$ cat src/rtl/keyboard_matrix_responder.sv
// Emulates an Atari keyboard matrix toward POKEY: host events press/release keys, POKEY scans them.
// Optional macro KBD_EVENT_FIFO_EN replaces the single event holding register with a FIFO_DEPTH-entry FIFO.
module keyboard_matrix_responder #(
  parameter int HOLD_SCANS = 2,
  parameter int FIFO_DEPTH = 4
) (
  input  logic        o2,
  input  logic        rst,
  input  logic [3:0]  key_scan_L,
  input  logic        ev_valid,
  output logic        ev_ready,
  input  logic [3:0]  ev_code,
  input  logic        ev_mod,
  input  logic        ev_press,
  output logic        kr1_L,
  output logic        kr2_L,
  output logic [15:0] key_state,
  output logic        mod_state
);

  typedef enum logic [1:0] {
    ST_IDLE,
    ST_APPLY,
    ST_WAIT_HOLD
  } state_t;

  localparam logic [1:0] LP_HOLD = 2'(HOLD_SCANS);

  state_t     r_state;
  logic       r_curMod;
  logic       r_curPress;
  logic [3:0] r_curCode;
  logic [3:0] r_prevScan;
  logic [1:0] r_scanCnt [16];

  logic [3:0] w_scanCode;
  logic [5:0] w_evIn;
  logic [5:0] w_qHead;
  logic       w_qEmpty;
  logic       w_push;
  logic       w_pop;
  logic       w_pressClr;
  logic       w_holdMet;

  assign w_scanCode = ~key_scan_L;
  assign w_evIn     = {ev_mod, ev_press, ev_code};
  assign w_push     = ev_valid && ev_ready;
  assign w_pop      = (r_state == ST_IDLE) && !w_qEmpty;
  assign w_pressClr = (r_state == ST_APPLY) && !r_curMod && r_curPress && !key_state[r_curCode];
  assign w_holdMet  = (r_scanCnt[r_curCode] >= LP_HOLD);

`ifdef KBD_EVENT_FIFO_EN
  localparam int LP_AW = $clog2(FIFO_DEPTH);

  logic [5:0]       r_fifo [FIFO_DEPTH];
  logic [LP_AW-1:0] r_wrPtr;
  logic [LP_AW-1:0] r_rdPtr;
  logic [LP_AW:0]   r_count;

  assign w_qEmpty = (r_count == '0);
  assign w_qHead  = r_fifo[r_rdPtr];
  assign ev_ready = !rst && (r_count != (LP_AW+1)'(FIFO_DEPTH));

  // Pointers wrap naturally because the depth is a power of two.
  always_ff @(posedge o2) begin
    if (rst) begin
      r_wrPtr <= '0;
      r_rdPtr <= '0;
      r_count <= '0;
    end else begin
      if (w_push) begin
        r_fifo[r_wrPtr] <= w_evIn;
        r_wrPtr         <= r_wrPtr + 1'b1;
      end
      if (w_pop) begin
        r_rdPtr <= r_rdPtr + 1'b1;
      end
      r_count <= r_count + (LP_AW+1)'(w_push) - (LP_AW+1)'(w_pop);
    end
  end
`else
  logic       r_holdValid;
  logic [5:0] r_holdEvt;

  assign w_qEmpty = !r_holdValid;
  assign w_qHead  = r_holdEvt;
  assign ev_ready = !rst && !r_holdValid;

  // Push and pop never coincide: ready is low whenever the register holds an event.
  always_ff @(posedge o2) begin
    if (rst) begin
      r_holdValid <= 1'b0;
    end else if (w_push) begin
      r_holdValid <= 1'b1;
      r_holdEvt   <= w_evIn;
    end else if (w_pop) begin
      r_holdValid <= 1'b0;
    end
  end
`endif

  // A visit is an entry into a scan code; a fresh press restarts that key's count and wins over a same-cycle visit.
  always_ff @(posedge o2) begin
    r_prevScan <= w_scanCode;
    if (rst) begin
      for (int i = 0; i < 16; i++) begin
        r_scanCnt[i] <= 2'd0;
      end
    end else begin
      for (int i = 0; i < 16; i++) begin
        if (w_pressClr && (r_curCode == 4'(i))) begin
          r_scanCnt[i] <= 2'd0;
        end else if ((w_scanCode == 4'(i)) && (r_prevScan != 4'(i)) && (r_scanCnt[i] != 2'd3)) begin
          r_scanCnt[i] <= r_scanCnt[i] + 2'd1;
        end
      end
    end
  end

  always_ff @(posedge o2) begin
    if (rst) begin
      r_state    <= ST_IDLE;
      r_curMod   <= 1'b0;
      r_curPress <= 1'b0;
      r_curCode  <= 4'd0;
      key_state  <= 16'd0;
      mod_state  <= 1'b0;
    end else begin
      case (r_state)
        ST_IDLE: begin
          if (w_pop) begin
            {r_curMod, r_curPress, r_curCode} <= w_qHead;
            r_state <= ST_APPLY;
          end
        end
        ST_APPLY: begin
          r_state <= ST_IDLE;
          if (r_curMod) begin
            mod_state <= r_curPress;
          end else if (r_curPress) begin
            key_state[r_curCode] <= 1'b1;
          end else if (key_state[r_curCode]) begin
            if (w_holdMet) begin
              key_state[r_curCode] <= 1'b0;
            end else begin
              r_state <= ST_WAIT_HOLD;
            end
          end
        end
        ST_WAIT_HOLD: begin
          if (w_holdMet) begin
            key_state[r_curCode] <= 1'b0;
            r_state              <= ST_IDLE;
          end
        end
        default: r_state <= ST_IDLE;
      endcase
    end
  end

  // Returns see the key map as it stood before this edge, giving one cycle of scan latency.
  always_ff @(posedge o2) begin
    if (rst) begin
      kr1_L <= 1'b1;
      kr2_L <= 1'b1;
    end else begin
      kr1_L <= ~key_state[w_scanCode];
      kr2_L <= ~mod_state;
    end
  end

endmodule

$ cat config.mk
export PLATFORM = ihp-sg13g2
export DESIGN_NAME = keyboard_matrix_responder
export DESIGN_NICKNAME = d
export VERILOG_FILES = /design/src/rtl/keyboard_matrix_responder.sv
export SDC_FILE = /design/constraint.sdc
export NUM_CORES = 1
export LEC_CHECK = 0
export ABC_AREA = 0
export BUFFER_PORTS_ARGS = -buffer_cell sg13g2_buf_2
export CORE_MARGIN = 18
export CORE_UTILIZATION = 25
export DETAILED_ROUTE_END_ITERATION = 10
export PLACE_DENSITY = 0.45
export SLEW_MARGIN = 20
export SYNTH_ARGS = -nofsm -noshare
export SYNTH_HDL_FRONTEND = slang
export SYNTH_SLANG_ARGS = --single-unit
$ cat constraint.sdc
create_clock -name o2 -period 3.75 [get_ports o2]
set_clock_uncertainty 0.1 [all_clocks]
set_input_delay 0.375 -clock o2 [delete_from_list [all_inputs] [get_ports o2]]
set_output_delay 0.375 -clock o2 [all_outputs]
set_load 0.05 [all_outputs]
# == Yosys cells after proc, flatten, opt, wreduce, memory -nomap -nowiden ==
# Memories as Yosys holds them, arrays and structs flattened. A register that Yosys moved wholly into a read port is not among the register bits.
# Cells that the tools add are included.
# word_totals
regBits,38
ram_bits,32
inputBits,13
out_inout_bits,20
word_cells,376
memories,1
# op_classes
n_addsub,16
order_cmp,4
eq_ne,67
muxes,168
n_bitwise,39
reduce_logical,70
# mem_list
name,depth,width,rd,rd_clocked_by_memory_dff,write_ports,line_no,text
r_scanCnt,16,2,17,1,16,34,logic [1:0] r_scanCnt [16];
# ops
operator,n
two-way mux 1 bit,119
two-way mux 2 bit,38
== test 4 bit (second input constant),16
two-way mux 16 bit,4
logical AND 1 bit,55
inequality test 2 bit (second input constant),19
adder 2 x 1 -> 2 bit (second input constant),16
== test 4 x 3 -> 1 bit (second input constant),8
inequality test 4 bit (second input constant),8
OR 1 bit,32
one-hot mux 16 bit (2 select lines),1
bitwise AND 16 bit,1
== test 4 x 2 -> 1 bit (second input constant),4
inequality test 4 x 3 -> 1 bit (second input constant),4
inverter 16 bit,1
OR 16 bit,1
< comparator 4 x 5 -> 1 bit (second input constant),2
binary-select mux 1 bit (select 4 bit),2
== test 4 x 1 -> 1 bit (second input constant),2
zero test 4 bit,2
two-way mux 4 bit,2
inequality test 4 x 2 -> 1 bit (second input constant),2
AND reduction 2 bit,4
one-hot mux 2 bit (3 select lines),1
14 further kinds,20

# == Depth between registers and ports, before layout ==
# Gate-level depths: netlist (run 1).
# depth
word_depth,11
mapped_depth,7
ltp_nobuf,5

# == Worst setup path after synthesis (run 1) ==
# No wires, ideal clock.
# synth_timing
path_kind,in2reg
start,in rst
end,reg r_holdEvt[0]
setup_ns,0.118
arrival_time_ns,1.200
setup_slack_ns,2.332
path_stages,3
path_buffers,0
cell_sequence,nor2_1 nand2_1 mux2_1
# synth_between
elab_chain_len,4
word_cells_on_any_way,5
classes_between,1 x bitwise; 4 x reduce/logical
# synth_rtl
item,line_no,text
start: declaration,8,"input logic rst,"
zero test 1 bit,87,assign ev_ready = !rst && !r_holdValid;
logical AND 1 bit,87,
logical AND 1 bit,47,assign w_push = ev_valid && ev_ready;
AND reduction 2 bit (no source line) *,-,
end signal: assignment,95,r_holdEvt <= w_evIn;
end: declaration,83,logic [5:0] r_holdEvt;
# Mark *: on every way between the ends. The rest lies on a longest branch, timed or not.
# A chain may end at the register's enable or synchronous reset.

# == Worst setup path after layout (run 1) ==
# layout_timing
start,reg r_curCode[1]
end,reg key_state[4]
# layout_between
elab_chain_len,11
word_cells_on_any_way,17
classes_between,2 x order compare; 1 x eq/ne; 9 x mux; 3 x bitwise; 2 x reduce/logical
# layout_rtl
item,line_no,text
start: declaration,32,logic [3:0] r_curCode;
start signal: assignment,132,"{r_curMod, r_curPress, r_curCode} <= w_qHead;"
< comparator 4 x 5 -> 1 bit (implied by the code) / >= comparator 4 x 1 -> 1 bit (equally long branches),"141, 144, 152",
logical AND 1 bit (implied by the code),"141, 144, 152",
two-way mux 1 bit (implied by the code),"141, 144, 152",
demux 1 bit (select 4 bit),"141, 144, 152",
inverter 16 bit (no source line),-,
bitwise AND 16 bit (no source line),-,
two-way mux 16 bit,"143, 151",
two-way mux 16 bit,142,end else if (key_state[r_curCode]) begin
two-way mux 16 bit,140,end else if (r_curPress) begin
two-way mux 16 bit,138,if (r_curMod) begin
one-hot mux 16 bit (2 select lines),129,case (r_state)
end signal: assignment,126,key_state <= 16'd0;
end signal: indexed assignment,141,key_state[r_curCode] <= 1'b1;
end signal: indexed assignment,144,key_state[r_curCode] <= 1'b0;
end: declaration,17,"output logic [15:0] key_state,"
# Parallel ways exist; a longest one is shown, timed or not. The select of a mux whose other input is x is not followed.

==> run metrics, run 1 <==
Worst Path Max Fanout 8; Mapped Cells 407; top area cells in the synthesized netlist dfrbpq_1 (50%), mux4_1 (7.4%), a21oi_1 (7.1%), and2_1 (4.0%), nand2_1 (2.6%); worst hold slack 0.1555 ns; H-tree depth 4; core footprint 0.02810 sq mm; gr usage total 4.935%; Initial Utilization 25.58%; max-fanout violation count 1; fin crit period 2.106 ns; Fin. Hold Viols 0; clk buf depth 2; FMAX 474.9 MHz; worst skew pair latency 0.30 ns; Post CTS Setup Buffer Count 0; PostCTS Resize Cnt 0; hpwl dp 11470 um; # port buffers 32; antenna cell count 0; slew margin rel. 72.65%; Routed Metal2 length 7855 um; CTS tree built; Layout Utilization 30.76%; cell row count 44; Metal3 routed WL 6767 um; Synth top area share 50.43%; CP Capture Type flip-flop; Die Height 205.6 um; first-pass GRT wire length 22800 um; Tapcell Cnt 0; nature of the critical path startpoint flip-flop; worst min path class in -> reg; Power Density 250.5 mW/mm^2; Synth cell types 28; clock transition at the registers of the reported paths 0.03 ns; Synth Register Bits 74; Seq/Total Area, Yosys 50.43%; Avg WL per Cell 28.16 um; Layout Nets 532; Mean Syn Cell Area 17.66 sq um; leak pwr 1247 nW; FILL cells 1898; non-filler cells, final 523; die area 0.04226 sq mm; Root Buffer buf_8; status finished with violations; grt ovf 0; Crit Path Class reg -> reg; routability congestion estimate 0.4858; vias 3089; final worst path period share 56.15%; TritonCTS sink count 74; TritonCTS buffer count 17; Post-CTS Hold Buffers 0; P&R area growth vs syn 20.24%; DR iter-0 viols 133; io pins 33; most frequent cells in the layout dfrbpq_1 (74), tiehi (74), a21oi_1 (56); final setup TNS 0 ns; Metal4 wire len 104 um; placed insts 500; Slew Limit Fails 0; drt first pass iters 4; die width 205.6 um; Max-Cap Viols 0; vias in the first global route 3328; vias per inst 5.906; WP data required 3.80 ns; Syn Std Cell Area 0.007189 sq mm; violated checks max-fanout violations; largest net degree at the start of global routing 17; share of layout cells above drive strength 1 10.52%; Routed Antenna Nets 0; final WL 14730 um; peak supply drop 3.178 mV; top_reg_cell synth dfrbpq_1; final setup fails 0; Worst-Margin Slew 0.6857 ns; Data arrival, critical path 2.16 ns; RSZ-0062 raised after global routing false; Synth Warn # 1; Synth area leader dfrbpq_1; initial antenna violation count 0; Residual DRC 0
-- kinds of logic after synthesis --
| family | after synthesis | synth area share [%] |
|---|---|---|
| compound gates | 79 | 10.98 |
| xor+xnor | 13 | 2.625 |
| buf+inv | 49 | 5.275 |
| flops | 74 | 50.43 |
| mux | 24 | 9.995 |
| other cells | 1 | 0.1010 |
| simple gates | 167 | 20.60 |
-- report_power, final --
group / switching, mW / total [mW] / internal (mW)
logic: 0.0654 / 0.123 / 0.0574
clock network: 0.276 / 0.919 / 0.643
registers: 0.0198 / 1.12 / 1.10
-- per-layer routing --
layer / share of wire [%] / vias up / track usage (%)
Metal1: - / 1657 / -
Metal5: 0 / - / 0
Metal2: 53 / 1409 / 11.83
Metal3: 46 / 23 / 8.230
Metal4: 0.71 / 0 / 0.06324
-- worst max-delay path: stages (launching register included) --
cell and delay, ns:
dfrbpq_1 0.25, buf_1 0.21, mux4_1 0.28, mux2_2 0.17, a221oi_1 0.57, nor2_2 0.21
a221oi_1 0.17
-- cell usage after synthesis (2+ instances only) --
master,instances
nor2_1,19
a21oi_1,56
nor4_1,17
o21ai_1,8
buf_2,8
nand2b_1,14
a22oi_1,2
nor2b_1,20
nand3_1,19
inv_1,20
nor2_2,3
nand2_1,26
dfrbpq_1,74
mux4_1,14
a221oi_1,12
buf_1,19
xor2_1,13
nor3_1,14
mux2_2,2
mux2_1,8
and2_1,32
-- metrics by stage --
step / cell area, sq um / worst slack [ns] / total power [mW]
6_report: 8644 / 1.644 / 2.165
5_1_grt: 8644 / 1.520 / 2.229
4_1_cts: 8644 / 1.668 / 2.183
3_5_place_dp: 7862 / 1.683 / 1.255
3_3_place_gp: 7862 / 1.716 / 1.254
2_1_floorplan: 7718 / 2.332 / 1.224
-- final cells by class --
cell class	count	area (sq um)	share of cell area, %
flip-flops and latches	74	3625	41.94
repair buffers	49	413.7	4.786
multi-input cells	283	3177	36.75
clock buffers	17	749.3	8.669
tie cells	74	537.1	6.213
inverters	20	108.9	1.259
clock inverters	6	32.66	0.3778
-- worst paths after layout --
path / slack [ns] / cells after the start / endpoint / from
worst max-delay path: 1.64 / 6 / key_state[4] / r_curCode[1]
worst min-delay path: 0.16 / 2 / r_prevScan[3] / key_scan_L[3]
worst max register to register: 1.64 / 6 / key_state[4] / r_curCode[1]
worst min register to register: 0.18 / 1 / kr2_L / mod_state
-- registers in the layout, summed over array words and instances (netlist names), named ones only --
signal       flops
r_curMod         1
kr1_L            1
mod_state        1
r_state          2
key_state       16
r_holdEvt        6
r_curCode        4
r_holdValid      1
r_prevScan       4
r_scanCnt       32
kr2_L            1
r_curPress       1
(Power assumes the default switching activity.)
==> run 2: changes to the inputs <==
- ABC_AREA: 0 -> 1
- clock period: 3.75 -> 2.2 ns (I/O delays scaled with it)
==> run 2 against run 1 <==
Against the previous run:
- clock power is 71% higher
- highest routed layer unchanged
- critical path type unchanged
- sequential share of layout area is 3.3 points lower
- fmax is 26% higher
- largest cell class unchanged
- the flow still finishes with violations (max-fanout violations)
- critical path depth is 3 higher
- hold slack worse by 0.00058 ns
- global-route usage is 0.12 points higher
==> run metrics, run 2 <==
final worst path period share 75.80% (was 56.15%); share of layout cells above drive strength 1 12.50% (was 10.52%); post-route cell area 0.009382 sq mm (was 0.008644 sq mm); core footprint 0.03038 sq mm (was 0.02810 sq mm); fin crit period 1.668 ns (was 2.106 ns); gr usage total 5.057% (was 4.935%); placed cell area 0.008421 sq mm (was 0.007862 sq mm); Synth Register Bits 74 (unchanged); commonest non-fill, non-tap cell in the layout nand2_1; Synth area leader dfrbpq_1 (unchanged); Routed Antenna Nets 0 (unchanged); Seq pwr share 51.8% (was 51.9%); worst skew pair latency 0.30 ns (about the same); Synth top area share 47.18% (was 50.43%); clock power share 42.8% (was 42.5%); vias in the first global route 3995 (was 3328); Slew Limit Fails 0 (unchanged); hold-critical path depth 3 (was 2); final setup TNS 0 ns (unchanged); final setup fails 0 (unchanged); antenna cell count 0 (unchanged); Crit Path Class reg -> reg (unchanged); slew margin rel. 79.82% (was 72.65%); Worst-Margin Slew 0.5061 ns (was 0.6857 ns); final WL 16150 um (was 14730 um); clk buf depth 2 (unchanged); max reg flops 32 (unchanged); Top Registers r_scanCnt: 32 flops, key_state: 16 flops, r_holdEvt: 6 flops (unchanged); H-tree depth 4 (unchanged); CP Capture Type flip-flop (unchanged); max-fanout violation count 1 (unchanged); Worst Hold End r_holdValid (was r_prevScan[3]); Fin. Hold Viols 0 (unchanged); P&R area growth vs syn 22.10% (was 20.24%); Pint 3.034 mW (was 1.803 mW); io pins 33 (unchanged); Tapcell Cnt 0 (unchanged); FMAX 599.6 MHz (was 474.9 MHz); die area 0.04465 sq mm (was 0.04226 sq mm); most flop-heavy register r_scanCnt (unchanged); r2r setup slk 0.53 ns (was 1.64 ns); status finished with violations (unchanged); TritonCTS sink count 74 (unchanged); top area cells in the synthesized netlist dfrbpq_1 (47%), nand2_1 (9.3%), nand3_1 (7.1%), nor2_1 (6.7%), inv_1 (4.3%) (was dfrbpq_1 (50%), mux4_1 (7.4%), a21oi_1 (7.1%), and2_1 (4.0%), nand2_1 (2.6%)); Worst Path Max Fanout 8 (unchanged); nature of the critical path startpoint flip-flop (unchanged); CP cell instances nand2_2 -> inv_4 -> a22oi_1 -> a21oi_1 -> nor2_2 -> nand3_1 -> buf_1 -> o21ai_1 -> nor3_1 (was buf_1 -> mux4_1 -> mux2_2 -> a221oi_1 -> nor2_2 -> a221oi_1); Initial Utilization 25.29% (was 25.58%); hold path start ev_valid (was key_scan_L[3]); drt first pass iters 4 (unchanged); routability congestion estimate 0.4828 (was 0.4858); die width 211.3 um (was 205.6 um); WP data required 2.27 ns (was 3.80 ns); most frequent cells in the layout nand2_1 (98), dfrbpq_1 (74), tiehi (74) (was dfrbpq_1 (74), tiehi (74), a21oi_1 (56)); Root Buffer buf_8 (unchanged); Residual DRC 0 (unchanged); area of the multi-input gates 0.003451 sq mm (was 0.003177 sq mm); Pwr Total 3.662 mW (was 2.165 mW); hpwl dp 12960 um (was 11470 um); CTS tree built (unchanged); TritonCTS buffer count 17 (unchanged); Avg WL per Cell 23.47 um (was 28.16 um); Post CTS Setup Buffer Count 0 (unchanged); Crit-path slowest cell nand3_1 (was a221oi_1); switching power of the nets 0.6269 mW (was 0.3608 mW); Synth Warn # 1 (unchanged); Switching Share 17.12% (was 16.67%); most numerous cell in the Yosys netlist nand2_1 (was dfrbpq_1); vias per inst 5.545 (was 5.906); most frequent cells after synthesis nand2_1 (98), dfrbpq_1 (74), nor2_1 (71) (was dfrbpq_1 (74), a21oi_1 (56), and2_1 (32)); Combinational Power Share 5.4% (was 5.7%); # port buffers 32 (unchanged); CP max stage delay 0.29 ns (was 0.57 ns); violated checks max-fanout violations (unchanged); peak supply drop 8.048 mV (was 3.178 mV); Synth cell types 29 (was 28); Max-Cap Viols 0 (unchanged); grt ovf 0 (unchanged); largest net degree at the start of global routing 17 (unchanged); Mean Syn Cell Area 14.02 sq um (was 17.66 sq um); top cell family by delay on the critical path simple AND/OR/NAND/NOR gates (was compound AO/OA/AOI/OAI gates); DR iter-0 viols 191 (was 133); cell row count 46 (was 44); Mapped Cells 548 (was 407); Syn Std Cell Area 0.007684 sq mm (was 0.007189 sq mm); Seq/Total Area, Yosys 47.18% (was 50.43%); RR Endpoint r_scanCnt[6][0] (was key_state[4]); worst path bufs/invs 2 (was 1); top_reg_cell synth dfrbpq_1 (unchanged); FILL cells 2093 (was 1898); worst min path class in -> reg (unchanged); leak pwr 1340 nW (was 1247 nW); clock transition at the registers of the reported paths 0.03 ns (about the same); path depth of the worst reg2reg path 9 (was 6); Power Density 390.3 mW/mm^2 (was 250.5 mW/mm^2); Data arrival, critical path 1.74 ns (was 2.16 ns); Die Height 211.3 um (was 205.6 um); initial antenna violation count 0 (unchanged); RSZ-0062 raised after global routing false (unchanged); worst reg2reg path startpoint r_curCode[1] (unchanged); sequential cell area 0.003625 sq mm (unchanged); Layout Nets 697 (was 532); first-pass GRT wire length 25380 um (was 22800 um); vias 3815 (was 3089)
run 2: cell count changes after synthesis, moves of 15 or more:
| cell | delta |
|---|---|
| o21ai_1 | +21 |
| nand3_1 | +41 |
| nor2b_1 | -15 |
| nor4_1 | -16 |
| a21oi_1 | -30 |
| and2_1 | -19 |
| nand2_1 | +72 |
| a22oi_1 | +17 |
| inv_1 | +41 |
| nor2_1 | +52 |
run 2: what timing repair did:
action                    4_1_cts  5_1_grt
hold buffers                   10        1
gates resized for setup         0        0
hold endpoints to repair       10        1
run 2: cell families (layout without fill, tap and decap cells):
logic type,after synthesis,count (layout),synth area share (%)
and+or+nand+nor,296,296,31.86
AOI/OAI and AO/OA,86,86,11.44
xor gates and xnor gates,1,1,0.1889
buffers and inverters,84,151,7.817
muxes,6,6,1.417
DFF,74,74,47.18
other,1,74,0.09446
run 2: worst max-delay path by stage:
stage | startpoint | endpoint | slack, ns | depth (start not counted)
finish | r_curCode[1] | r_scanCnt[6][0] | 0.53 | 9
global route | r_curCode[1] | r_scanCnt[6][1] | 0.37 | 9
CTS | r_curCode[1] | r_scanCnt[6][0] | 0.52 | 9
detailed placement | r_curCode[1] | r_scanCnt[6][0] | 0.54 | 9
global placement | r_curCode[1] | r_scanCnt[6][0] | 0.55 | 9
floorplan | rst | r_holdEvt[0] | 0.75 | 4
run 2: worst register-to-register path, stage by stage (launching register included):
cell	delay (ns)
dfrbpq_1	0.24
nand2_2	0.12
inv_4	0.05
a22oi_1	0.08
a21oi_1	0.09
nor2_2	0.11
nand3_1	0.29
buf_1	0.21
o21ai_1	0.20
nor3_1	0.07
run 2: per-stage QoR:
stage | util, % | setup WS, ns | std cells | hold slack (ns)
after global placement | 27.72 | 0.5531 | 654 | 0.1813
after global routing | 30.88 | 0.3658 | 688 | 0.1517
after floorplan | - | 0.7476 | 621 | 0.1793
after CTS | 30.83 | 0.5213 | 687 | 0.0006875
after detailed placement | 27.72 | 0.5397 | 654 | 0.1893
final | 30.88 | 0.5323 | 688 | 0.1550
run 2: power groups by stage:
stage | Clock [mW] | Combinational (mW) | Sequential, mW
2_1_floorplan | 0 | 0.137 | 1.91
4_1_cts | 1.60 | 0.195 | 1.90
3_5_place_dp | 0 | 0.184 | 1.91
5_1_grt | 1.66 | 0.223 | 1.90
3_3_place_gp | 0 | 0.182 | 1.91
6_report | 1.57 | 0.198 | 1.90
run 2: area by class of cell:
type                    count  share of cell area, %
flip-flops and latches     74                  38.64
clock buffers              17                  7.987
inverters                  65                  3.964
clock inverters             6                 0.3481
multi-input cells         389                  36.78
repair buffers             63                  6.556
tie cells                  74                  5.724
run 2: routing by layer:
| metal | GRT usage (%) | routed length, um |
|---|---|---|
| Metal2 | 11.22 | 7865 |
| Metal3 | 9.076 | 7836 |
| Metal4 | 0.1391 | 445 |
| Metal5 | 0 | 0 |
==> run 3: changes to the inputs <==
- ABC_AREA: 1 -> 0
- PLACE_DENSITY: 0.45 -> 0.47
- clock period: 2.2 -> 1.4 ns (I/O delays scaled with it)
==> run 3 against run 2 <==
Against the previous run:
- the run ends with max-fanout violations, negative setup slack unresolved
- global-route usage up 0.067 points
- final cell count down 16%
- sequential power up 58%
- critical path depth down 3
- wire length down 5.8%
- setup slack worse by 0.57 ns
- sequential share of layout area up 0.054 points
- non-clock buffer count up 44
- die area down 5.4%
- flip-flop and latch count unchanged
- combinational power up 96%
- critical path type unchanged
- largest cell class unchanged
==> run metrics, run 3 (synthesized netlist as in run 1, its figures left out) <==
status finished with violations (unchanged); violated checks max-fanout violations, negative setup slack (was max-fanout violations); hold path start mod_state (was ev_valid); P&R area growth vs syn 30.46% (was 22.10%); Data arrival, critical path 1.49 ns (was 1.74 ns); r2r setup slk -0.04 ns (was 0.53 ns); antenna cell count 0 (unchanged); hold-critical path depth 1 (was 3); Tapcell Cnt 0 (unchanged); die width 205.6 um (was 211.3 um); vias per inst 5.583 (was 5.545); Seq pwr share 51.3% (was 51.8%); non-filler cells, final 581 (was 688); largest net degree at the start of global routing 17 (unchanged); Die Height 205.6 um (was 211.3 um); final setup fails 8 (was 0); RSZ-0062 raised after global routing true (was false); TritonCTS buffer count 17 (unchanged); final worst path period share 102.9% (was 75.80%); routability congestion estimate 0.4713 (was 0.4828); core footprint 0.02810 sq mm (was 0.03038 sq mm); slew margin rel. 86.70% (was 79.82%); max reg flops 32 (unchanged); Pwr Total 5.852 mW (was 3.662 mW); Residual DRC 0 (unchanged); Routed Antenna Nets 0 (unchanged); H-tree depth 4 (unchanged); worst skew pair latency 0.30 ns (about the same); grt ovf 0 (unchanged); vias in the first global route 3533 (was 3995); Slew Limit Fails 0 (unchanged); vias 3244 (was 3815); Crit Path Class reg -> reg (unchanged); Final WS setup -0.04092 ns (was 0.5323 ns); Layout Nets 590 (was 697); peak supply drop 28.25 mV (was 8.048 mV); gr usage total 5.124% (was 5.057%); commonest non-fill, non-tap cell in the layout tiehi (was nand2_1); nature of the critical path startpoint flip-flop (unchanged); Switching Share 16.75% (was 17.12%); placed cell area 0.008183 sq mm (was 0.008421 sq mm); Root Buffer buf_8 (unchanged); # port buffers 32 (unchanged); Layout Utilization 33.37% (was 30.88%); clk buf depth 2 (unchanged); cell row count 44 (was 46); Worst Path Max Fanout 7 (was 8); Worst Hold End kr2_L (was r_holdValid); initial antenna violation count 0 (unchanged); path depth of the worst reg2reg path 6 (was 9); share of layout cells above drive strength 1 15.66% (was 12.50%); TritonCTS sink count 74 (unchanged); Worst-Margin Slew 0.3336 ns (was 0.5061 ns); switching power of the nets 0.9800 mW (was 0.6269 mW); Top Registers r_scanCnt: 32 flops, key_state: 16 flops, r_holdEvt: 6 flops (unchanged); Metal3 routed WL 7321 um (was 7836 um); most frequent cells in the layout tiehi (74), dfrbpq_1 (72), buf_1 (50) (was nand2_1 (98), dfrbpq_1 (74), tiehi (74)); worst min path class reg -> reg (was in -> reg); worst hold slack 0.1863 ns (was 0.1550 ns); io pins 33 (unchanged); first-pass GRT wire length 23790 um (was 25380 um); most flop-heavy register r_scanCnt (unchanged); CP max stage delay 0.26 ns (was 0.29 ns); WP data required 1.45 ns (was 2.27 ns); clock transition at the registers of the reported paths 0.03 ns (about the same); Max-Cap Viols 0 (unchanged); DR iter-0 viols 149 (was 191); post-route cell area 0.009379 sq mm (was 0.009382 sq mm); Critical Path Most Common Cell a221oi_1; fin crit period 1.441 ns (was 1.668 ns); leak pwr 1214 nW (was 1340 nW); Avg WL per Cell 26.18 um (was 23.47 um); CP Capture Type flip-flop (unchanged); Metal4 wire len 346 um (was 445 um); clock power share 42.0% (was 42.8%); Initial Utilization 25.58% (was 25.29%); RR Endpoint key_state[5] (was r_scanCnt[6][0]); FMAX 694.0 MHz (was 599.6 MHz); CTS tree built (unchanged); Combinational Power Share 6.6% (was 5.4%); Pint 4.871 mW (was 3.034 mW); placed insts 537 (was 654); die area 0.04226 sq mm (was 0.04465 sq mm); Routed Metal2 length 7527 um (was 7865 um); Power Density 624.0 mW/mm^2 (was 390.3 mW/mm^2); drt first pass iters 4 (unchanged); Crit-path slowest cell mux4_1 (was nand3_1); Fin. Hold Viols 0 (unchanged); hpwl dp 11970 um (was 12960 um); worst reg2reg path startpoint r_curCode[1] (unchanged); max-fanout violation count 1 (unchanged); final WL 15210 um (was 16150 um); CP cell instances mux4_1 -> mux2_2 -> a221oi_1 -> buf_4 -> nor2_2 -> a221oi_1 (was nand2_2 -> inv_4 -> a22oi_1 -> a21oi_1 -> nor2_2 -> nand3_1 -> buf_1 -> o21ai_1 -> nor3_1)
[run 3: changes by cell type in the layout (fill, tap and decap cells not counted), moves of 21 or more]
cell,delta
nand2_1,-73
nor2_1,-53
inv_1,-41
nand3_1,-41
buf_1,+30
o21ai_1,-21
[run 3: per-stage QoR]
step	TNS, ns	setup WS, ns
floorplan	0	0.01172
global placement	-1.283	-0.09453
detailed placement	-2.620	-0.1060
CTS	-0.1228	-0.03024
global route	-1.164	-0.1067
finish	-0.1148	-0.04092
[run 3: final cells by class]
type                       instances  area [sq um]
clock buffer                      17         749.3
clock inverter                     6         32.66
fill                            1838         18720
inverter                          20         108.9
multi-input combinational        283          3320
sequential                        74          3629
tie                               74         537.1
timing repair buffer             107          1002
[run 3: routing by layer]
layer   GRT usage [%]  up-vias  share of wire [%]
Metal5              0        -              0.085
Metal4              0        2                2.3
Metal3          8.777       43                 48
Metal2          12.05     1431                 49
Metal1              -     1768                  -
[run 3: critical path, delay by kind of cell (launching register included)]
kind / cells / cell delay, ns
buffers and inverters: 1 / 0.17
AO/OA/AOI/OAI: 2 / 0.31
flip-flops: 1 / 0.24
multiplexers: 2 / 0.40
AND/OR/NAND/NOR: 1 / 0.07
[run 3: how the worst max path moves through the flow]
stage	slack (ns)	cells past startpoint	end	start
4_1_cts	-0.03	6	key_state[5]	r_curCode[1]
5_1_grt	-0.11	6	key_state[5]	r_curCode[1]
6_report	-0.04	6	key_state[5]	r_curCode[1]
3_3_place_gp	-0.09	7	r_scanCnt[2][1]	r_curCode[1]
2_1_floorplan	0.01	7	key_state[11]	r_curCode[1]
3_5_place_dp	-0.11	7	r_scanCnt[4][1]	r_curCode[1]
[run 3: power by group through the flow]
stage | clock [mW] | sequential (mW) | combinational [mW]
after CTS | 2.51 | 3.00 | 0.377
final | 2.46 | 3.00 | 0.388
after global placement | 0 | 3.03 | 0.353
after global routing | 2.60 | 3.01 | 0.426
after floorplan | 0 | 3.00 | 0.273
after detailed placement | 0 | 3.03 | 0.354
[run 3: timing repair]
action	4_1_cts	5_1_grt
setup buffers	5	4
setup endpoints to repair	43	43
hold buffers	12	0
gates resized for setup	6	19
pin swaps	8	7
hold endpoints to repair	14	0
